--- src/rtl/y_alu_pkg.sv ---
// Shared opcode encodings and operation type for the y_alu execute-stage ALU.
package y_alu_pkg;

    typedef logic [2:0] alu_op_t;

    localparam alu_op_t OP_AND = 3'b000;
    localparam alu_op_t OP_OR  = 3'b001;
    localparam alu_op_t OP_ADD = 3'b010;
    localparam alu_op_t OP_SUB = 3'b110;
    localparam alu_op_t OP_SLT = 3'b111;

endpackage

--- src/rtl/y_alu_adder.sv ---
// y_adder: WIDTH-bit adder with carry-in, reporting carry-out and signed overflow.
module y_adder #(
    parameter int WIDTH = 32
) (
    input  logic [WIDTH-1:0] a,
    input  logic [WIDTH-1:0] b,
    input  logic             cin,
    output logic [WIDTH-1:0] sum,
    output logic             cout,
    output logic             ovf
);

    logic [WIDTH:0] full;

    assign full = {1'b0, a} + {1'b0, b} + {{WIDTH{1'b0}}, cin};
    assign sum  = full[WIDTH-1:0];
    assign cout = full[WIDTH];
    // Signed overflow: operands agree in sign but the sum does not.
    assign ovf  = (a[WIDTH-1] == b[WIDTH-1]) && (sum[WIDTH-1] != a[WIDTH-1]);

endmodule

--- src/rtl/y_alu.sv ---
// y_alu: registered AND/OR/ADD/SUB ALU with zero flag and one-cycle valid.
// Set-less-than on op 111 is built only when YALU_SLT_EN is defined.
module y_alu
    import y_alu_pkg::*;
#(
    parameter int WIDTH = 32
) (
    input  logic             clk,
    input  logic             rst_n,
    input  logic             in_valid,
    input  logic [WIDTH-1:0] a,
    input  logic [WIDTH-1:0] b,
    input  alu_op_t          op,
    output logic [WIDTH-1:0] z,
    output logic             ex,
    output logic             out_valid
);

    logic             is_sub;
    logic [WIDTH-1:0] add_b;
    logic [WIDTH-1:0] add_sum;
    logic             add_cout_unused;
    logic             add_ovf;
    logic [WIDTH-1:0] result;

    logic [WIDTH-1:0] z_d, z_q;
    logic             ex_d, ex_q;
    logic             out_valid_d, out_valid_q;

    // SUB and SLT share the adder as a + ~b + 1.
    assign is_sub = (op == OP_SUB) || (op == OP_SLT);
    assign add_b  = is_sub ? ~b : b;

    y_adder #(.WIDTH(WIDTH)) u_adder (
        .a    (a),
        .b    (add_b),
        .cin  (is_sub),
        .sum  (add_sum),
        .cout (add_cout_unused),
        .ovf  (add_ovf)
    );

`ifdef YALU_SLT_EN
    logic slt;
    assign slt = add_sum[WIDTH-1] ^ add_ovf;
`else
    logic ovf_unused;
    assign ovf_unused = add_ovf;
`endif

    always_comb begin
        result = '0;
        case (op)
            OP_AND:  result = a & b;
            OP_OR:   result = a | b;
            OP_ADD:  result = add_sum;
            OP_SUB:  result = add_sum;
`ifdef YALU_SLT_EN
            OP_SLT:  result = {{(WIDTH-1){1'b0}}, slt};
`endif
            default: result = '0;
        endcase
    end

    always_comb begin
        z_d         = z_q;
        ex_d        = ex_q;
        out_valid_d = in_valid;
        if (in_valid) begin
            z_d  = result;
            ex_d = (result == '0);
        end
    end

    always_ff @(posedge clk or negedge rst_n) begin
        if (!rst_n) begin
            z_q         <= '0;
            ex_q        <= 1'b0;
            out_valid_q <= 1'b0;
        end else begin
            z_q         <= z_d;
            ex_q        <= ex_d;
            out_valid_q <= out_valid_d;
        end
    end

    assign z         = z_q;
    assign ex        = ex_q;
    assign out_valid = out_valid_q;

endmodule

--- config.mk ---
export PLATFORM = ihp-sg13g2
export DESIGN_NAME = y_alu
export DESIGN_NICKNAME = d
export VERILOG_FILES = /design/src/rtl/y_alu_pkg.sv /design/src/rtl/y_alu_adder.sv /design/src/rtl/y_alu.sv
export SDC_FILE = /design/constraint.sdc
export NUM_CORES = 1
export LEC_CHECK = 0
export BUFFER_PORTS_ARGS = -buffer_cell sg13g2_buf_2
export CAP_MARGIN = 40
export CORE_ASPECT_RATIO = 0.8
export CORE_MARGIN = 20
export CORE_UTILIZATION = 67
export DETAILED_ROUTE_END_ITERATION = 7
export PLACE_DENSITY = 0.9
export SYNTH_ARGS = -nofsm -noshare
export SYNTH_HDL_FRONTEND = slang
export SYNTH_SLANG_ARGS = --single-unit
export TNS_END_PERCENT = 20
--- constraint.sdc ---
create_clock -name clk -period 10.05 [get_ports clk]
set_input_delay 2.01 -clock clk [delete_from_list [all_inputs] [get_ports clk]]
set_output_delay 2.01 -clock clk [all_outputs]
set_load 0.01 [all_outputs]
# Word level (Yosys, flattened, before mapping)

Cells that the tools add are included.

Register bits after elaboration: 34
Output and inout port bits: 34
Logic and storage cells: 18

Add/sub/neg operators: 2
Eq/ne operators: 4
Multiplexer cells: 2
Bitwise operators: 3
Reduce and logical (&&, ||, !) cells: 4

Operators with widths:

| operator             | count |
|---|---|
| $pmux W32 S3         | 1 |
| $add A32 B1 Y32      | 1 |
| $add A32 B32 Y32     | 1 |
| $and A32 B32 Y32     | 1 |
| $logic_not A32 Y1    | 1 |
| $mux W32             | 1 |
| $not A32 Y32         | 1 |
| $or A32 B32 Y32      | 1 |
| $eq A3 B3 Y1 const B | 2 |
| $eq A3 B1 Y1 const B | 1 |
| $eq A3 B2 Y1 const B | 1 |
| $logic_not A3 Y1     | 1 |
| $reduce_or A2 Y1     | 1 |
| $logic_or A1 B1 Y1   | 1 |

# Longest topological paths before layout

Gate-level depths: netlist (run 1).

Depth in word-level cells: 7
Depth in mapped cells: 29
Gate-level depth less buffers: 22

# By module

A second synthesis (run 1) with hierarchy kept.

Cell total of the unflattened synthesis: 552
Area, all modules: 6,860.7 sq um

Modules (own cells, without submodules):

| module  | instances | cells an instance | area each (sq um) | seq. area each (sq um) |
|---|---|---|---|---|
| y_alu   | 1         | 295               | 4,197.3           | 1,665.6 |
| y_adder | 1         | 257               | 2,663.4           | 0.0 |

# Worst setup path after synthesis (run 1)

OpenSTA, ideal clock, no wires.

Path type: input -> register
Start point: input op[2]
End point: register ex_q, in the netlist ex
Library setup time: 0.117 ns
Arrival time: 5.358 ns
Data required time: 9.933 ns
Path slack: 4.575 ns
Cell stages on the path: 28
Path buffers: 6
Path through: buf_8 -> and2_1 -> buf_8 -> xnor2_1 -> nand4_1 -> o21ai_1 -> or4_1 -> nand3_1 -> buf_4 -> a221oi_1 -> nand3_1 -> a221oi_1 -> buf_2 -> o21ai_1 -> a221oi_1 -> buf_2 -> nor4_1 -> or4_1 -> buf_2 -> a22oi_1 -> nand2_2 -> a221oi_1 -> mux2_1 -> nand2_1 -> a21oi_1 -> nand3b_1 -> nor4_1 -> a21o_1

Cells in the longest elaborated chain, start to end: 7
Elaborated cells on any way between the ends: 12

RTL lines:

| item                            | line                     | text |
|---|---|---|
| from (decl)                     | y_alu.sv:13              | `input alu_op_t op,` |
| $eq A3 B3 Y1 (on tied branches) | y_alu.sv:31, y_alu.sv:53 |  |
| $logic_or A1 B1 Y1              | y_alu.sv:31              | `assign is_sub = (op == OP_SUB) \|\| (op == OP_SLT);` |
| $mux W32                        | y_alu.sv:32              | `assign add_b = is_sub ? ~b : b;` |
| $add A32 B32 Y32                | y_alu_adder.sv:15        | `assign full = {1'b0, a} + {1'b0, b} + {{WIDTH{1'b0}}, cin};` |
| $add A32 B1 Y32                 | y_alu_adder.sv:15        |  |
| $pmux W32 S3 (*)                | y_alu.sv:53              | `case (op)` |
| $logic_not A32 Y1 (*)           | y_alu.sv:71              | `ex_d = (result == '0);` |
| to (signal assigned)            | y_alu.sv:78              | `ex_q <= 1'b0;` |
| to (signal assigned)            | y_alu.sv:82              | `ex_q <= ex_d;` |
| to (decl)                       | y_alu.sv:27              | `logic ex_d, ex_q;` |

Every way passes the cells marked *; elsewhere a longest branch is shown, timed or not.
A chain may end at the register's enable or synchronous reset.

# Final worst setup path (run 1)

Ends and elaborated chain as after synthesis.

==> results of run 1 <==
==> layout by cell type (no fill, tap or decap), types with 16 or more instances in the layout <==
cell	count
o21ai_1	139
a22oi_1	50
inv_1	43
nor3_1	30
and2_1	27
dfrbpq_1	34
a21o_1	49
buf_1	109
nand2b_1	18
buf_2	103
nor2_1	114
mux2_1	18
nand2_1	108
xnor2_1	68
nand3_1	31
a221oi_1	33
a21oi_1	99
nor2b_1	16
nand4_1	25
xor2_1	22
==> critical path, cell delays in order <==
cell,delay [ns]
buf_2,0.11
nand2_1,0.15
buf_1,0.22
buf_1,0.18
o21ai_1,0.11
nand4_1,0.16
o21ai_1,0.25
or4_1,0.18
nand3_1,0.24
a221oi_1,0.33
nand3_1,0.19
a221oi_1,0.38
o21ai_1,0.14
a221oi_1,0.31
or4_1,0.20
nand4_1,0.19
o21ai_1,0.15
nand2_2,0.11
a221oi_1,0.24
mux2_1,0.21
nand2_1,0.05
a21oi_1,0.07
nand3b_1,0.13
nor4_1,0.21
a21o_1,0.15
==> stage by stage <==
stage | util | setup WS, ns | cells | power (mW) | hold slack, ns
floorplan | - | 4.57 | 1101 | 0.391 | 0.294
global placement | 0.750 | 3.67 | 1181 | 0.445 | 0.284
detailed placement | 0.750 | 3.41 | 1181 | 0.454 | 0.290
CTS | 0.764 | 3.54 | 1196 | 0.562 | 0.296
global route | 0.764 | 3.03 | 1196 | 0.596 | 0.312
finish | 0.764 | 3.40 | 1196 | 0.568 | 0.298
==> where the power goes <==
group	total, mW	internal, mW	switching (mW)
registers	0.207	0.201	0.00596
clock network	0.107	0.0674	0.0390
logic	0.255	0.100	0.154
total	0.568	0.369	0.199
==> cell usage after synthesis, types with 31 or more instances <==
library cell | count | area (um^2)
a221oi_1 | 33 | 479
nand3_1 | 31 | 281
inv_1 | 37 | 201
nand2_1 | 108 | 784
a21oi_1 | 99 | 898
dfrbpq_1 | 34 | 1670
a21o_1 | 49 | 622
buf_1 | 114 | 827
a22oi_1 | 50 | 542
nor2_1 | 114 | 827
o21ai_1 | 139 | 1260
xnor2_1 | 68 | 987
==> per-layer routing <==
metal,vias to the layer above,global-route usage
Metal4,14,0.00278
Metal5,-,0
Metal3,477,0.214
Metal2,3737,0.307
Metal1,4058,-
==> area by class of cell <==
cell class                 instances  area, um^2
clock inverter                     6        32.7
sequential                        34        1670
inverter                          37         201
timing repair buffer             212        1730
clock buffer                       9         212
fill                             816        3980
multi-input combinational        898        9060
==> state kept, by name, indices dropped and copies added, names as in the netlist <==
signal	count
z	32
ex	1
out_valid	1
==> worst paths after layout <==
kind / to / slack [ns] / from / cells past startpoint
worst max-delay path: ex / 3.40 / op[2] / 25
worst min-delay path: z[8] / 0.30 / z[8] / 2
worst max register to register: ex / 9.56 / ex / 2
worst min register to register: z[8] / 0.30 / z[8] / 2
max in group asynchronous: z[26] / 7.41 / rst_n / 3
min in group asynchronous: z[5] / 2.09 / rst_n / 1
==> cell families after synthesis <==
| family | count (synthesis) |
|---|---|
| buffers and inverters | 169 |
| flip-flops | 34 |
| AO/OA/AOI/OAI | 371 |
| XOR/XNOR | 90 |
| AND/OR/NAND/NOR | 419 |
| multiplexers | 18 |
==> metrics.yaml, run 1 <==
status: "complete, no violations"
grt_pass1_vias: 7608
grt_usage: 0.128
avgViaCountPerCell: 6.93
setup_violations: 0
synth_compound_area_frac: 0.319
clock_latency_ns: 0.17
synth-simple-area-share: 0.301
root_buffer: "buf_8"
fin_worst_skew_ns: 0
synth_cells: 1101
maxSlewViolCount: 0
fin_area_um2: 12900
num_io_pins: 104
wl_metal2_um: 13500
overflow: 0
num_vias: 8286
period_needed_ns: 6.65
n_tap_cell: 0
metal3WireLength_um: 14300
critPathMaxFanout: 8
cts_setup_buffers: 0
start_kind: "input pin"
cts_max_level: 3
syn_nets: 1171
start_util: 0.709
critPathKind: "input pin to flip-flop"
cts.path.max_buffers: 2
syn_to_final_growth_pct: 7.73
nNetsFinal: 1262
dp_hpwl_um: 24300
numCtsBuffers: 9
max-vdd-ir-drop_mv: 0.482
io_buffer_count: 103
die_h_um: 160
hold_viol: 0
wl_per_cell_um: 25.2
drt_first_pass_iters: 5
synth_mux_area_frac: 0.0273
p_leak_nw: 321
yosysUniqueCellTypes: 31
yosys_warnings: 1
place_congestion: 0.542
drv_fanout: 0
synthFlopType: "dfrbpq_1"
setup_tns_ns: 0
drive_above_1_share: 0.0953
dieArea_um2: 30200
rsz0062_at_grt: "false"
post_cts_resized: 0
antenna_found_initial: 0
ys_ff_latch: 34
fmax_ghz: 0.150
grt_max_degree: 9
metal4_length_um: 2250
grt_pass1_wl_um: 47800
power.density_nw_per_um2: 44.1
end_kind: "flip-flop"
relSlewSlack: 0.801
drv_cap: 0
synth_comb_area_leader: "compound AO/OA/AOI/OAI gates"
tightest_slew_ns: 0.499
syn_area_um2: 12000
worstPathArrival_ns: 6.70
synth_xor_area_frac: 0.109
die_w_um: 189
tritoncts: "done"
synth_area_per_cell_um2: 10.9
core.rowCount: 30
antenna_cells: 0
clk_pin_slew_worst_paths_ns: 0.03
cts_sinks: 34
worstHoldPathType: "flip-flop to flip-flop"
cp.required_ns: 10.10
ant_nets: 0
drt_drc_violations_left: 0
yosysSeqAreaShare: 0.139
top_layer: "Metal5"
cts_hold_buffers: 0
placed_area_um2: 12600
wl_um: 30100
layout_worst_path_cycle_share: 0.661
fp.coreArea_um2: 16900
initialDrtViolationCount: 669
Note: power is estimated with default switching activity, not from simulation.
==> run 2: changes to the inputs <==
--- a/config.mk
+++ b/config.mk
@@ -9,9 +9,9 @@
 export CAP_MARGIN = 40
 export CORE_ASPECT_RATIO = 0.8
 export CORE_MARGIN = 20
-export CORE_UTILIZATION = 67
+export CORE_UTILIZATION = 62
 export DETAILED_ROUTE_END_ITERATION = 7
-export PLACE_DENSITY = 0.9
+export PLACE_DENSITY = 0.84
 export SYNTH_ARGS = -nofsm -noshare
 export SYNTH_HDL_FRONTEND = slang
 export SYNTH_SLANG_ARGS = --single-unit
==> constraint.sdc (replaced) <==
create_clock -name clk -period 6.55 [get_ports clk]
set_input_delay 1.31 -clock clk [delete_from_list [all_inputs] [get_ports clk]]
set_output_delay 1.31 -clock clk [all_outputs]
set_load 0.01 [all_outputs]
==> run 2 against run 1 <==
Net effect: setup slack worse by 2.7 ns; non-clock buffer count grew 8; critical path type unchanged; highest routed layer unchanged; sequential share of layout area decreased by 0.058 points; wire length decreased by 4.6%; utilization fell by 7.3 points; cell count grew 0.67%; combinational power up 51%.
==> metrics.yaml, run 2 (synthesized netlist as in run 1, its figures left out) <==
clock_latency_ns: 0.17  # about the same
grt_max_degree: 9  # unchanged
hold_viol: 0  # unchanged
wl_metal2_um: 13200  # was 13500 um
dieArea_um2: 32100  # was 30200 um^2
rr_worst_depth: 2  # unchanged
hold_end: "z[29]"  # was z[8]
layout_commonest_cell: "o21ai_1"  # unchanged
timing.rr.start: "ex"  # unchanged
drive_above_1_share: 0.0947  # was 0.0953
cts.path.max_buffers: 2  # unchanged
status: "complete, no violations"  # unchanged
drt_first_pass_iters: 5  # unchanged
antenna_cells: 0  # unchanged
critPathMaxFanout: 8  # unchanged
worstHoldPathType: "flip-flop to flip-flop"  # unchanged
io_buffer_count: 103  # unchanged
dp_hpwl_um: 23700  # was 24300 um
rsz0062_at_grt: "false"  # unchanged
placed_cells: 1189  # was 1181
grt_pass1_vias: 7652  # was 7608
largest_register_ffs: 32  # unchanged
cp.required_ns: 6.60  # was 10.10 ns
critPathKind: "input pin to flip-flop"  # unchanged
reg2reg_slack_ns: 6.06  # was 9.56 ns
cts_max_level: 3  # unchanged
hold_slack_ns: 0.290  # was 0.298 ns
total_power_uw: 864  # was 568 uW
initialDrtViolationCount: 512  # was 669
tritoncts: "done"  # unchanged
end_kind: "flip-flop"  # unchanged
n_tap_cell: 0  # unchanged
tightest_slew_ns: 0.437  # was 0.499 ns
setup_tns_ns: 0  # unchanged
root_buffer: "buf_8"  # unchanged
maxSlewViolCount: 0  # unchanged
grt_usage: 0.117  # was 0.128
max-vdd-ir-drop_mv: 1.20  # was 0.482 mV
period_needed_ns: 5.84
drt_drc_violations_left: 0  # unchanged
layout.cells.non_filler: 1204  # was 1196
nNetsFinal: 1270  # was 1262
layout_common_cells: "139 x o21ai_1, 117 x buf_1, 114 x nor2_1, 108 x nand2_1, 103 x buf_2"  # was 139 x o21ai_1, 114 x nor2_1, 109 x buf_1, 108 x nand2_1, 103 x buf_2
die_h_um: 164  # was 160 um
clk_pin_slew_worst_paths_ns: 0.02  # was 0.03 ns
fp.coreArea_um2: 18800  # was 16900 um^2
fmax_ghz: 0.171
num_io_pins: 104  # unchanged
num_vias: 8005  # was 8286
start_kind: "input pin"  # unchanged
fillers: 1056  # was 816
layout_worst_path_cycle_share: 0.891
numCtsBuffers: 9  # unchanged
hp-start: "z[29]"  # was z[8]
metal3WireLength_um: 14200  # was 14300 um
metal4_length_um: 1300  # was 2250 um
fin_worst_skew_ns: 0  # unchanged
cts_hold_buffers: 0  # unchanged
post_cts_resized: 0  # unchanged
p_leak_nw: 418  # was 321 nW
rr_endpoint: "ex"  # unchanged
die_w_um: 195  # was 189 um
ant_nets: 0  # unchanged
grt_pass1_wl_um: 45900  # was 47800 um
relSlewSlack: 0.826  # was 0.801
hold-path-cell-count: 2  # unchanged
drv_cap: 0  # unchanged
worstPathArrival_ns: 5.89  # was 6.70 ns
wl_um: 28700  # was 30100 um
start_util: 0.638  # was 0.709
power.density_nw_per_um2: 66.7  # was 44.1 nW/um^2
core.rowCount: 32  # was 30
antenna_found_initial: 0  # unchanged
avgViaCountPerCell: 6.65  # was 6.93
setup_violations: 0  # unchanged
cts_setup_buffers: 0  # unchanged
drv_fanout: 0  # unchanged
syn_to_final_growth_pct: 8.22  # was 7.73%
place_congestion: 0.581  # was 0.542
wl_per_cell_um: 23.8  # was 25.2 um
fin_util: 0.691  # was 0.764
cts_sinks: 34  # unchanged
overflow: 0  # unchanged
run 2: cell count changes in the layout (fill, tap and decap cells not counted):
cell	previous run	this run
buf_1	109	117
run 2: routing by layer:
layer   share of wire  vias to the layer above  GRT usage
Metal1              -                     4084          -
Metal5        0.00017                        -          0
Metal4          0.045                        2   0.000861
Metal3           0.49                      320      0.203
Metal2           0.46                     3599      0.274
run 2: final cells by class:
cell class                      instances  area (um^2)  area share
Sequential cell                        34         1670       0.129
Inverter                               37          201      0.0156
Multi-Input combinational cell        898         9060       0.699
Timing Repair Buffer                  220         1780       0.138
Clock inverter                          6         32.7     0.00252
Clock buffer                            9          212      0.0164
run 2: worst max path at each step:
stage / cells past startpoint / start / slack [ns] / endpoint
5_1_grt: 24 / op[2] / 0.38 / ex
3_3_place_gp: 24 / op[2] / 0.97 / ex
4_1_cts: 25 / op[2] / 0.87 / ex
6_report: 25 / op[2] / 0.71 / ex
3_5_place_dp: 25 / op[2] / 0.72 / ex
2_1_floorplan: 28 / op[2] / 1.77 / ex
run 2: power breakdown:
| group | internal, mW | switching (mW) |
|---|---|---|
| sequential | 0.309 | 0.00876 |
| clock | 0.103 | 0.0567 |
| combinational | 0.154 | 0.232 |
run 2: per-stage QoR:
step | setup slack [ns] | cell area [um^2]
final | 0.713 | 13000
after global routing | 0.379 | 13000
after floorplan | 1.77 | 12000
after CTS | 0.874 | 13000
after global placement | 0.974 | 12700
after detailed placement | 0.715 | 12700
run 2: critical path, cell delays in order:
cell      delay (ns)
buf_2           0.10
and2_1          0.15
buf_1           0.18
buf_1           0.18
mux2_1          0.21
o21ai_1         0.11
nand4_1         0.18
nand2b_1        0.12
nand3_1         0.27
a221oi_1        0.36
nand3_1         0.19
a221oi_1        0.36
o21ai_1         0.14
a221oi_1        0.31
or4_1           0.20
nand4_1         0.21
a22oi_1         0.16
nand2_2         0.12
a221oi_1        0.25
mux2_1          0.21
nand2_1         0.04
a21oi_1         0.06
nand3b_1        0.13
nor4_1          0.19
a21o_1          0.14
